===== src/rtl/mem_arbiter_if.sv =====
// mem_arbiter_if: fetch/data requester signals and memory-side handshake of mem_arbiter
interface mem_arbiter_if #(parameter int WIDTH = 32);
   logic             i_req;
   logic [WIDTH-1:0] i_addr;
   logic [WIDTH-1:0] o_i_rdata;
   logic             o_i_valid;
   logic             o_i_stall;
   logic             d_req;
   logic             d_we;
   logic [WIDTH-1:0] d_addr;
   logic [WIDTH-1:0] d_wdata;
   logic [WIDTH-1:0] o_d_rdata;
   logic             o_d_valid;
   logic             o_d_stall;
   logic             mem_req;
   logic             mem_we;
   logic [WIDTH-1:0] mem_addr;
   logic [WIDTH-1:0] mem_wdata;
   logic             mem_ready;
   logic             mem_rvalid;
   logic [WIDTH-1:0] mem_rdata;
   modport slave (
      input  i_req, i_addr, d_req, d_we, d_addr, d_wdata, mem_ready, mem_rvalid, mem_rdata,
      output o_i_rdata, o_i_valid, o_i_stall, o_d_rdata, o_d_valid, o_d_stall,
      output mem_req, mem_we, mem_addr, mem_wdata
   );
   modport master (
      output i_req, i_addr, d_req, d_we, d_addr, d_wdata, mem_ready, mem_rvalid, mem_rdata,
      input  o_i_rdata, o_i_valid, o_i_stall, o_d_rdata, o_d_valid, o_d_stall,
      input  mem_req, mem_we, mem_addr, mem_wdata
   );
endinterface


===== src/rtl/mem_arbiter.sv =====
// mem_arbiter: shares one single-ported memory between fetch and data, data first with a burst limit
module mem_arbiter #(
   parameter int WIDTH       = 32,
   parameter int MAX_D_BURST = 4
) (
   input logic          clk,
   input logic          rst,
   mem_arbiter_if.slave bus
);
   localparam int BW = $clog2(MAX_D_BURST + 1);
   localparam logic [BW-1:0] BMAX = BW'(MAX_D_BURST);
   localparam logic [WIDTH-1:0] ZERO = '0;
   typedef enum logic [2:0] {IDLE, I_REQ, I_WAIT, D_REQ, D_WAIT} state_t;
   state_t state, state_n;
   logic [BW-1:0] burst_cnt;
   logic accept, grant_d, grant_i, i_done, d_load, d_store;
   assign accept = bus.mem_req & bus.mem_ready;
   assign bus.o_i_stall = bus.i_req & ~bus.o_i_valid;
   assign bus.o_d_stall = bus.d_req & ~bus.o_d_valid;
   always_comb begin
      state_n = state;
      grant_d = 1'b0;
      grant_i = 1'b0;
      i_done  = 1'b0;
      d_load  = 1'b0;
      d_store = 1'b0;
      case (state)
         IDLE: begin
            // a pending fetch only loses while the data burst is below its limit
            grant_d = bus.d_req & ((burst_cnt < BMAX) | ~bus.i_req);
            grant_i = ~grant_d & bus.i_req;
            state_n = grant_d ? D_REQ : grant_i ? I_REQ : IDLE;
         end
         I_REQ:  state_n = accept ? I_WAIT : I_REQ;
         I_WAIT: begin
            i_done  = bus.mem_rvalid;
            state_n = bus.mem_rvalid ? IDLE : I_WAIT;
         end
         D_REQ: begin
            d_store = accept & bus.mem_we;
            state_n = accept ? (bus.mem_we ? IDLE : D_WAIT) : D_REQ;
         end
         D_WAIT: begin
            d_load  = bus.mem_rvalid;
            state_n = bus.mem_rvalid ? IDLE : D_WAIT;
         end
         default: state_n = IDLE;
      endcase
   end
   always_ff @(posedge clk or negedge rst) begin
      if (!rst) begin
         state         <= IDLE;
         burst_cnt     <= '0;
         bus.mem_req   <= 1'b0;
         bus.mem_we    <= 1'b0;
         bus.mem_addr  <= ZERO;
         bus.mem_wdata <= ZERO;
         bus.o_i_valid <= 1'b0;
         bus.o_d_valid <= 1'b0;
         bus.o_i_rdata <= ZERO;
         bus.o_d_rdata <= ZERO;
      end else begin
         state         <= state_n;
         bus.o_i_valid <= i_done;
         bus.o_d_valid <= d_load | d_store;
         bus.mem_req   <= grant_d | grant_i | (bus.mem_req & ~bus.mem_ready);
         if (i_done) bus.o_i_rdata <= bus.mem_rdata;
         if (d_load) bus.o_d_rdata <= bus.mem_rdata;
         if (grant_d) begin
            bus.mem_we    <= bus.d_we;
            bus.mem_addr  <= bus.d_addr;
            bus.mem_wdata <= bus.d_wdata;
         end else if (grant_i) begin
            bus.mem_we   <= 1'b0;
            bus.mem_addr <= bus.i_addr;
         end
         burst_cnt <= grant_i ? '0 :
                      grant_d ? (bus.i_req ? (burst_cnt == BMAX ? burst_cnt : burst_cnt + 1'b1) : '0) :
                      burst_cnt;
      end
   end
endmodule


===== src/flat_wrapper.sv =====
// flat-port wrapper written by rule: the top's interface ports become plain ports
module mem_arbiter_flat 
#(
   parameter int WIDTH       = 32,
   parameter int MAX_D_BURST = 4
)
  (clk, rst, bus_i_req, bus_i_addr, bus_d_req, bus_d_we, bus_d_addr, bus_d_wdata, bus_mem_ready, bus_mem_rvalid, bus_mem_rdata, bus_o_i_rdata, bus_o_i_valid, bus_o_i_stall, bus_o_d_rdata, bus_o_d_valid, bus_o_d_stall, bus_mem_req, bus_mem_we, bus_mem_addr, bus_mem_wdata);
  mem_arbiter_if #(.WIDTH(WIDTH)) bus_i ();
  input logic clk;
  input logic rst;
  input wire logic [$bits(bus_i.i_req)-1:0] bus_i_req;
  input wire logic [$bits(bus_i.i_addr)-1:0] bus_i_addr;
  input wire logic [$bits(bus_i.d_req)-1:0] bus_d_req;
  input wire logic [$bits(bus_i.d_we)-1:0] bus_d_we;
  input wire logic [$bits(bus_i.d_addr)-1:0] bus_d_addr;
  input wire logic [$bits(bus_i.d_wdata)-1:0] bus_d_wdata;
  input wire logic [$bits(bus_i.mem_ready)-1:0] bus_mem_ready;
  input wire logic [$bits(bus_i.mem_rvalid)-1:0] bus_mem_rvalid;
  input wire logic [$bits(bus_i.mem_rdata)-1:0] bus_mem_rdata;
  output wire logic [$bits(bus_i.o_i_rdata)-1:0] bus_o_i_rdata;
  output wire logic [$bits(bus_i.o_i_valid)-1:0] bus_o_i_valid;
  output wire logic [$bits(bus_i.o_i_stall)-1:0] bus_o_i_stall;
  output wire logic [$bits(bus_i.o_d_rdata)-1:0] bus_o_d_rdata;
  output wire logic [$bits(bus_i.o_d_valid)-1:0] bus_o_d_valid;
  output wire logic [$bits(bus_i.o_d_stall)-1:0] bus_o_d_stall;
  output wire logic [$bits(bus_i.mem_req)-1:0] bus_mem_req;
  output wire logic [$bits(bus_i.mem_we)-1:0] bus_mem_we;
  output wire logic [$bits(bus_i.mem_addr)-1:0] bus_mem_addr;
  output wire logic [$bits(bus_i.mem_wdata)-1:0] bus_mem_wdata;
  assign bus_i.i_req = bus_i_req;
  assign bus_i.i_addr = bus_i_addr;
  assign bus_i.d_req = bus_d_req;
  assign bus_i.d_we = bus_d_we;
  assign bus_i.d_addr = bus_d_addr;
  assign bus_i.d_wdata = bus_d_wdata;
  assign bus_i.mem_ready = bus_mem_ready;
  assign bus_i.mem_rvalid = bus_mem_rvalid;
  assign bus_i.mem_rdata = bus_mem_rdata;
  assign bus_o_i_rdata = bus_i.o_i_rdata;
  assign bus_o_i_valid = bus_i.o_i_valid;
  assign bus_o_i_stall = bus_i.o_i_stall;
  assign bus_o_d_rdata = bus_i.o_d_rdata;
  assign bus_o_d_valid = bus_i.o_d_valid;
  assign bus_o_d_stall = bus_i.o_d_stall;
  assign bus_mem_req = bus_i.mem_req;
  assign bus_mem_we = bus_i.mem_we;
  assign bus_mem_addr = bus_i.mem_addr;
  assign bus_mem_wdata = bus_i.mem_wdata;
  mem_arbiter #(.WIDTH(WIDTH), .MAX_D_BURST(MAX_D_BURST)) u_core (.clk(clk), .rst(rst), .bus(bus_i));
endmodule

===== config.mk =====
export PLATFORM = ihp-sg13g2
export DESIGN_NAME = mem_arbiter_flat
export DESIGN_NICKNAME = d
export VERILOG_FILES = /design/src/rtl/mem_arbiter_if.sv /design/src/rtl/mem_arbiter.sv /design/src/flat_wrapper.sv
export SDC_FILE = /design/constraint.sdc
export NUM_CORES = 1
export LEC_CHECK = 0
export BUFFER_PORTS_ARGS = -buffer_cell sg13g2_buf_2
export CORE_MARGIN = 20
export CORE_UTILIZATION = 50
export CTS_BUF_LIST = sg13g2_buf_4
export DETAILED_ROUTE_END_ITERATION = 16
export GPL_TIMING_DRIVEN = 0
export PLACE_DENSITY = 0.82
export SLEW_MARGIN = 20
export SYNTH_ARGS = -nofsm -noshare
export SYNTH_HDL_FRONTEND = slang
export SYNTH_SLANG_ARGS = --single-unit

===== constraint.sdc =====
create_clock -name clk -period 1.3 [get_ports clk]
set_input_delay 0.39 -clock clk [delete_from_list [all_inputs] [get_ports clk]]
set_output_delay 0.39 -clock clk [all_outputs]
set_load 0.05 [all_outputs]

==> results.ini, run 1 <==
[synthesis]
yosys-top-cells-area = dfrbpq_1 64%, mux2_1 16%, a22oi_1 3.3%
postSynthCellCount = 436
yosysTopAreaCell = dfrbpq_1
yosys.cell_types.count = 27
yosysWarnings = 1
synthTopCellsByCount = 138 x dfrbpq_1, 96 x mux2_1, 40 x nand2_1
syn_nets = 571
synth_area_per_cell_um2 = 24.4
netlist.area_leader.share_pct = 63.7
yosysMostFrequentCell = dfrbpq_1
yosysSeqAreaShare_pct = 63.7
synth-seq-cells = 138
synth_top_flop_cell = dfrbpq_1
syn_area_um2 = 10600

[power]
ir_worst_vdd_mv = 16.1
powerDensity_nw_per_um2 = 1350
power.leakage_nw = 502

[hold_path]
hold_path_class = input pin to register

[final_layout]
finalNetCount = 941
instances_no_fill = 814
antenna_cells = 0
syn_to_final_growth_pct = 34.6
final_layout_size_suffix_gt1_share_pct = 47.2

[setup_path]
crit_required_ns = 1.56
startpoint_type = register
crit_fanout = 8
crit_type = register to register
critPathArrivalTime_ns = 1.49
end_kind = register

[detailed_routing]
drt-total-wl_um = 26600
ant_nets = 0
wl_per_cell_um = 32.6
vias = 4546
highest_layer = Metal5
metal3_wirelength_um = 12700
drt_iter0_markers = 202
metal4_wirelength_um = 386
drt_first_pass_iters = 4
drc = 0
metal2_length_um = 13500
vias_per_cell = 5.58

[grt]
grt.overflow.total = 0
grt_pass1_wl_um = 38300
grt_use_total_pct = 10.1
grt_max_degree = 17
grt_antenna_before_repair = 0
grt_pass1_vias = 5009

[timing]
rsz0062_at_grt = false
slew_violations = 0
fin_crit_ns = 1.23
fmax_mhz = 811
fanout_violations = 1
post-route-period-util_pct = 94.8
slew_headroom_pct = 90.2
setup_viol = 0
skew_ns = 0.0135
fin_hold_ws_ns = 0.155
worst_pin_slew_ns = 0.247
hold_viol = 0

[clock_tree]
clk_pin_slew_ns = 0.04
cts_max_path_buffers = 3
clk_latency_ns = 0.39
h-tree-depth = 5
root_buffer = buf_4
cts_tree = built
cts-buffers-inserted = 49
cts_sinks = 138

[floorplan]
pin_count = 269
fp-row-count = 37
coreArea_um2 = 20300
initial_core_util_pct = 52.2
tap_cells = 0
die_x_um = 186
fp.dieH_um = 186
dieArea_um2 = 34500

[place]
gp_congestion = 0.624
portBuffers = 268
dp_cells = 752
dpl.hpwl_um = 21600

[flow_run]
cap_violations = 0

[status]
violations = max-fanout violations
status = finished, violations left

area by class of cell:
| type | instances | area, µm² |
|---|---|---|
| clock buffers | 49 | 711 |
| plain buffers | 29 | 557 |
| repair buffers | 319 | 2910 |
| inverters | 37 | 201 |
| multi-input cells | 232 | 3100 |
| fillers | 885 | 6050 |
| clock inverters | 10 | 54.4 |
| flip-flops and latches | 138 | 6760 |
power breakdown:
part,internal [mW],switching [mW]
sequential,8.42,0.671
combinational,2.78,4.94
clock,1.40,1.14
total,12.6,6.75
what timing repair did:
| item | in CTS | in global routing |
|---|---|---|
| setup buffers | 2 | 1 |
| pin swaps | 1 | 1 |
| setup endpoints to repair | 86 | 78 |
| resized for setup | 18 | 13 |
| endpoints found under the hold margin | 0 | 0 |
| hold buffers | 0 | 0 |
metrics by stage:
step	area (µm²)	worst slack [ns]	total power, mW	utilization, %	TNS, ns
finish	14300	0.0673	19.3	70.3	0
global route	14300	0.00200	20.1	70.3	0
CTS	14200	0.000970	19.4	70.0	0
detailed placement	13400	-0.571	16.8	65.9	-34.92
global placement	13100	-0.929	16.5	64.2	-123.13
floorplan	10600	0.168	14.3	-	0
registers in the layout (all words and copies together) (netlist names):
| signal | cells |
|---|---|
| u_core.burst_cnt | 3 |
| u_core.bus.mem_addr | 32 |
| u_core.bus.mem_req | 1 |
| u_core.bus.mem_wdata | 32 |
| u_core.bus.mem_we | 1 |
| u_core.bus.o_d_rdata | 32 |
| u_core.bus.o_d_valid | 1 |
| u_core.bus.o_i_rdata | 32 |
| u_core.bus.o_i_valid | 1 |
| u_core.state | 3 |
routing by layer:
layer,global-route usage (%),vias to the layer above
Metal1,-,2368
Metal2,24.3,2113
Metal3,16.6,63
Metal4,0.210,2
Metal5,0,-
kinds of logic after synthesis:
family / share of synthesized area, %
compound gates: 8.04
xor+xnor: 0.137
buf+inv: 7.13
flops: 63.7
mux: 16.4
simple gates: 4.63
critical path: stages, from the launching register on:
cell and delay [ns]:
dfrbpq_1 0.18, buf_8 0.08, nor3_2 0.08, and3_1 0.16, buf_8 0.09, buf_16 0.07, buf_8 0.09, buf_16 0.08
buf_4 0.11, mux2_1 0.17
layout by cell type (no fill, tap or decap):
cell	netlist	routed
o21ai_1	6	6
or2_1	1	1
nand2_1	40	40
nand3_1	3	3
dfrbpq_1	138	138
and2_1	1	1
and3_1	1	1
nand3b_1	3	3
buf_1	3	34
nand2b_1	2	2
buf_2	12	292
buf_4	4	58
a22oi_1	32	32
a21oi_2	20	20
a21oi_1	15	15
nor3_2	1	1
nor4_1	1	1
nand4_1	1	1
nor2_1	3	3
mux2_1	96	96
buf_8	4	7
inv_1	37	47
xnor2_1	1	1
buf_16	6	6
a21o_1	2	2
nor3_1	1	1
nor2b_1	2	2
final timing paths:
kind | from | to | slack, ns | cells past startpoint
max in group asynchronous | rst | u_core.bus.mem_wdata[31]$_DFFE_PN0P_ | 0.09 | 7
worst min-delay path | bus_mem_ready | u_core.bus.mem_req$_DFF_PN0_ | 0.16 | 2
worst min register to register | u_core.bus.mem_addr[26]$_DFFE_PN0P_ | u_core.bus.mem_addr[26]$_DFFE_PN0P_ | 0.30 | 2
worst max register to register | u_core.state[0]$_DFF_PN0_ | u_core.bus.mem_wdata[24]$_DFFE_PN0P_ | 0.07 | 9
worst max-delay path | u_core.state[0]$_DFF_PN0_ | u_core.bus.mem_wdata[24]$_DFFE_PN0P_ | 0.07 | 9
min in group asynchronous | rst | u_core.bus.mem_addr[19]$_DFFE_PN0P_ | 0.49 | 3
Note: power is estimated with default switching activity, not from simulation.
==> run 2, diff against run 1 <==
REMOVE_ABC_BUFFERS = 1   (was unset)
==> results.ini, run 2 (synthesis results as in run 1) <==
[status]
status = finished, violations left
violations = max-fanout violations

[clock_tree]
cts_tree = built
h-tree-depth = 5
cts_max_path_buffers = 3
hold_buffers = 0
cts-buffers-inserted = 49
cts_sinks = 138
root_buffer = buf_4
clk_pin_slew_ns = 0.04
clk_latency_ns = 0.37

[detailed_routing]
drt_first_pass_iters = 4
ant_nets = 0
vias_per_cell = 5.67
drt_iter0_markers = 254
vias = 4555
drc = 0
drt-total-wl_um = 26100
wl_per_cell_um = 32.5

[place]
portBuffers = 268
dpl.hpwl_um = 21000
dp_slack_ns = -0.424
placed_cell_area_um2 = 13000
gp_congestion = 0.621

[setup_path]
crit_required_ns = 1.55
crit_fanout = 8
end_kind = register
startpoint_type = register
critPathArrivalTime_ns = 1.50
slowest_stage = dfrbpq_1
crit_chain = nor3_2, buf_1, nand2_1, buf_2, buf_2, buf_2, buf_4, a21oi_2, a22oi_1
crit_type = register to register
path_common_cell = buf_2
critical-path-max-stage-delay_ns = 0.22

[grt]
grt_antenna_before_repair = 0
grt_pass1_vias = 5026
metal3_usage_pct = 15.4
grt_util_metal4_pct = 0.236
metal2_usage_pct = 24.7
grt_use_total_pct = 9.83
grt.overflow.total = 0
grt_max_degree = 17
grt_pass1_wl_um = 37500
top_usage_layer = Metal2

[power]
total_power_mw = 19.0
switchingPower_mw = 6.64
p_int_mw = 12.3
pwr-share-clk_pct = 13.1
power_frac_seq_pct = 47.9
swShare_pct = 35.0
power_frac_comb_pct = 39.0
ir_worst_vdd_mv = 17.7
power.leakage_nw = 514
powerDensity_nw_per_um2 = 1360

[timing]
post-route-period-util_pct = 96.1
fmax_mhz = 800
slew_violations = 0
fin_hold_ws_ns = 0.164
fin_ws_ns = 0.0504
slew_headroom_pct = 89.5
skew_ns = 0.00877
fin_crit_ns = 1.25
worst_pin_slew_ns = 0.263
fin_setup_tns_ns = 0
rsz0062_at_grt = true
setup_viol = 0
hold_viol = 0
fanout_violations = 1

[final_layout]
syn_to_final_growth_pct = 31.1
final_common_cell = buf_2
final_cell_area_um2 = 13900
final_cell_mix = 284 x buf_2, 137 x dfrbpq_1, 96 x mux2_1, 61 x buf_4, 47 x inv_1
antenna_cells = 0
finalNetCount = 930
final_layout_size_suffix_gt1_share_pct = 46.2

[floorplan]
fp-row-count = 37
fp.dieH_um = 186
die_x_um = 186
tap_cells = 0
dieArea_um2 = 34500
initial_core_util_pct = 52.2
pin_count = 269
coreArea_um2 = 20300

[flow_run]
cap_violations = 0

[hold_path]
hold_path_class = input pin to register

[run 2: worst paths after layout]
path,start,to,slack (ns),cells after the start
worst max-delay path,u_core.state[2]$_DFF_PN0_,u_core.bus.mem_addr[22]$_DFFE_PN0P_,0.05,9
worst min-delay path,bus_mem_ready,u_core.bus.mem_req$_DFF_PN0_,0.16,2
worst max register to register,u_core.state[2]$_DFF_PN0_,u_core.bus.mem_addr[22]$_DFFE_PN0P_,0.05,9
worst min register to register,u_core.bus.mem_addr[17]$_DFFE_PN0P_,u_core.bus.mem_addr[17]$_DFFE_PN0P_,0.30,2
max in group asynchronous,rst,u_core.bus.o_i_rdata[3]$_DFFE_PN0P_,0.19,5
min in group asynchronous,rst,u_core.bus.mem_addr[28]$_DFFE_PN0P_,0.37,2
[run 2: per-layer routing]
| layer | up-vias | wire, µm |
|---|---|---|
| Metal1 | 2338 | - |
| Metal2 | 2139 | 14300 |
| Metal3 | 78 | 11400 |
| Metal4 | 0 | 493 |
| Metal5 | - | 0 |
[run 2: stage by stage]
stage	utilization (%)	std cells
2_1_floorplan	-	407
3_3_place_gp	61.4	675
3_5_place_dp	63.8	742
4_1_cts	67.9	803
5_1_grt	68.5	803
6_report	68.5	803
[run 2: power by group through the flow]
stage          combinational [mW]  clock (mW)  sequential (mW)
4_1_cts                      7.32        2.52             9.09
2_1_floorplan                2.03           0             12.1
5_1_grt                      7.76        2.73             9.23
3_3_place_gp                 7.35           0             9.08
3_5_place_dp                 7.25           0             9.14
6_report                     7.40        2.48             9.09
[run 2: final cells by class]
class                      count  area (µm²)
inverter                      37         201
clock inverter                10        54.4
fill                         907        6420
multi-input combinational    232        3110
timing repair buffer         337        3080
clock buffer                  49         711
sequential                   138        6760
[run 2: critical path, delay by kind of cell (launching register included)]
family                 cells  cell delay (ns)
buffers and inverters      5             0.56
AO/OA/AOI/OAI              2             0.14
AND/OR/NAND/NOR            2             0.23
flip-flops                 1             0.22
[run 2: timing repair]
action,CTS,global route
cloned,0,0
setup endpoints to repair,69,82
gates resized for setup,20,29
pin swaps,2,2
setup buffers,2,0
==> run 3, diff against run 2 <==
CELL_PAD_IN_SITES_DETAIL_PLACEMENT = 0   (was unset)
CELL_PAD_IN_SITES_GLOBAL_PLACEMENT = 1   (was unset)
CORE_UTILIZATION = 39   (was 50)
CTS_BUF_LIST = unset   (was sg13g2_buf_4)
PLACE_DENSITY = 0.8   (was 0.82)
==> results.ini, run 3 (synthesis results as in run 1) <==
[floorplan]
fp-row-count = 42
tap_cells = 0
die_x_um = 205
pin_count = 269
fp.dieH_um = 205
dieArea_um2 = 42000
coreArea_um2 = 26100
initial_core_util_pct = 40.6

[detailed_routing]
metal4_wirelength_um = 203
drt_first_pass_iters = 4
drt_iter0_markers = 149
ant_nets = 0
drt-total-wl_um = 27400
vias_per_cell = 5.63
wl_per_cell_um = 34.1
drc = 0
metal3_wirelength_um = 12400
metal2_length_um = 14800
vias = 4539

[clock_tree]
clk_latency_ns = 0.37
cts_tree = built
cts_sinks = 138
h-tree-depth = 5
clk_pin_slew_ns = 0.02
cts_max_path_buffers = 3
root_buffer = buf_8
hold_buffers = 0
cts-buffers-inserted = 49

[timing]
fanout_violations = 1
fmax_mhz = 802
rsz0062_at_grt = false
fin_setup_tns_ns = 0
post-route-period-util_pct = 96.0
slew_headroom_pct = 90.2
worst_pin_slew_ns = 0.247
fin_crit_ns = 1.25
hold_viol = 0
slew_violations = 0
setup_viol = 0
skew_ns = 0.00896

[grt]
grt.overflow.total = 0
grt_use_total_pct = 8.55
grt_max_degree = 17
grt_pass1_wl_um = 39800
grt_antenna_before_repair = 0
grt_pass1_vias = 5058

[setup_path]
critPathArrivalTime_ns = 1.49
crit_family = buffers and inverters
crit_required_ns = 1.54
worstRegToRegCells = 6
crit_type = register to register
r2r_setup_slack_ns = 0.05
slowest_stage = dfrbpq_1
cp_num_buf_inv = 3
end_kind = register
crit_fanout = 8
startpoint_type = register
crit_chain = nor3_2, and3_2, buf_8, buf_1, buf_4, mux2_1
path_depth = 6
critical-path-max-stage-delay_ns = 0.21

[status]
status = finished, violations left
violations = max-fanout violations

[final_layout]
antenna_cells = 0
final_layout_size_suffix_gt1_share_pct = 46.3
finalNetCount = 933
syn_to_final_growth_pct = 38.7
utilization_pct = 56.3
final_cell_mix = 289 x buf_2, 138 x dfrbpq_1, 96 x mux2_1, 47 x inv_1, 40 x buf_1
final_common_cell = buf_2
fillerInstances = 1375

[place]
gp_congestion = 0.604
portBuffers = 268
dpl.hpwl_um = 22000

[power]
ir_worst_vdd_mv = 13.8
powerDensity_nw_per_um2 = 1480
power.leakage_nw = 840

[flow_run]
cap_violations = 0

[hold_path]
holdPathStages = 2
hold_path_class = input pin to register

-- run 3: changes by cell type in the layout (fill, tap and decap cells not counted) --
cell | previous run | this run
dfrbpq_1 | 137 | 138
nand2_1 | 40 | 39
dfrbpq_2 | 1 | 0
buf_1 | 39 | 40
buf_2 | 284 | 289
buf_8 | 2 | 35
buf_4 | 61 | 9
buf_16 | 0 | 16
nand2_2 | 0 | 1
-- run 3: final cells by class --
type	count	area, µm²	share of cell area (%)
clock buffers	49	1500	10.2
clock inverters	10	54.4	0.370
inverters	37	201	1.37
multi-input cells	232	3120	21.2
flip-flops and latches	138	6760	45.9
repair buffers	340	3090	21.0
-- run 3: metrics by stage --
| stage | power (mW) | std cells | instance area [µm²] | setup slack, ns | hold WS, ns |
|---|---|---|---|---|---|
| floorplan | 14.1 | 407 | 10100 | -1.68 | 0.272 |
| global placement | 16.5 | 675 | 12500 | -3.14 | 0.284 |
| detailed placement | 16.4 | 741 | 13000 | -0.587 | 0.288 |
| global route | 22.5 | 806 | 14700 | 0.000385 | 0.166 |
| CTS | 21.8 | 803 | 14600 | 0.00214 | 0.169 |
| finish | 21.7 | 806 | 14700 | 0.0525 | 0.184 |
-- run 3: repair_timing --
item                                    CTS  global route
endpoints found under the hold margin     0             0
endpoints found under the setup margin  107            68
setup buffers                             4             4
resized for setup                        28            17
pin swaps                                 2             1
-- run 3: per-layer routing --
metal | vias to the layer above | GRT usage (%) | part of all wire (%)
Metal1 | 2347 | - | -
Metal2 | 2169 | 21.2 | 54
Metal3 | 23 | 13.8 | 45
Metal4 | 0 | 0 | 0.74
Metal5 | - | 0 | 0
-- run 3: report_power, final --
part / switching (mW) / internal [mW] / total [mW]
combinational: 4.90 / 2.49 / 7.40
clock: 1.54 / 3.67 / 5.21
sequential: 0.683 / 8.44 / 9.13
-- run 3: worst paths after layout --
check,start,end
min in group asynchronous,rst,u_core.bus.o_i_rdata[4]$_DFFE_PN0P_
worst min-delay path,bus_mem_ready,u_core.bus.mem_req$_DFF_PN0_
max in group asynchronous,rst,u_core.bus.mem_addr[4]$_DFFE_PN0P_
worst min register to register,u_core.bus.mem_addr[14]$_DFFE_PN0P_,u_core.bus.mem_addr[14]$_DFFE_PN0P_
worst max-delay path,u_core.state[2]$_DFF_PN0_,u_core.bus.mem_wdata[22]$_DFFE_PN0P_
worst max register to register,u_core.state[2]$_DFF_PN0_,u_core.bus.mem_wdata[22]$_DFFE_PN0P_
-- run 3: worst register-to-register path, stage by stage, from the launching register on --
cell and delay (ns):
dfrbpq_1 0.21, nor3_2 0.12, and3_2 0.17, buf_8 0.08, buf_1 0.17, buf_4 0.19, mux2_1 0.18
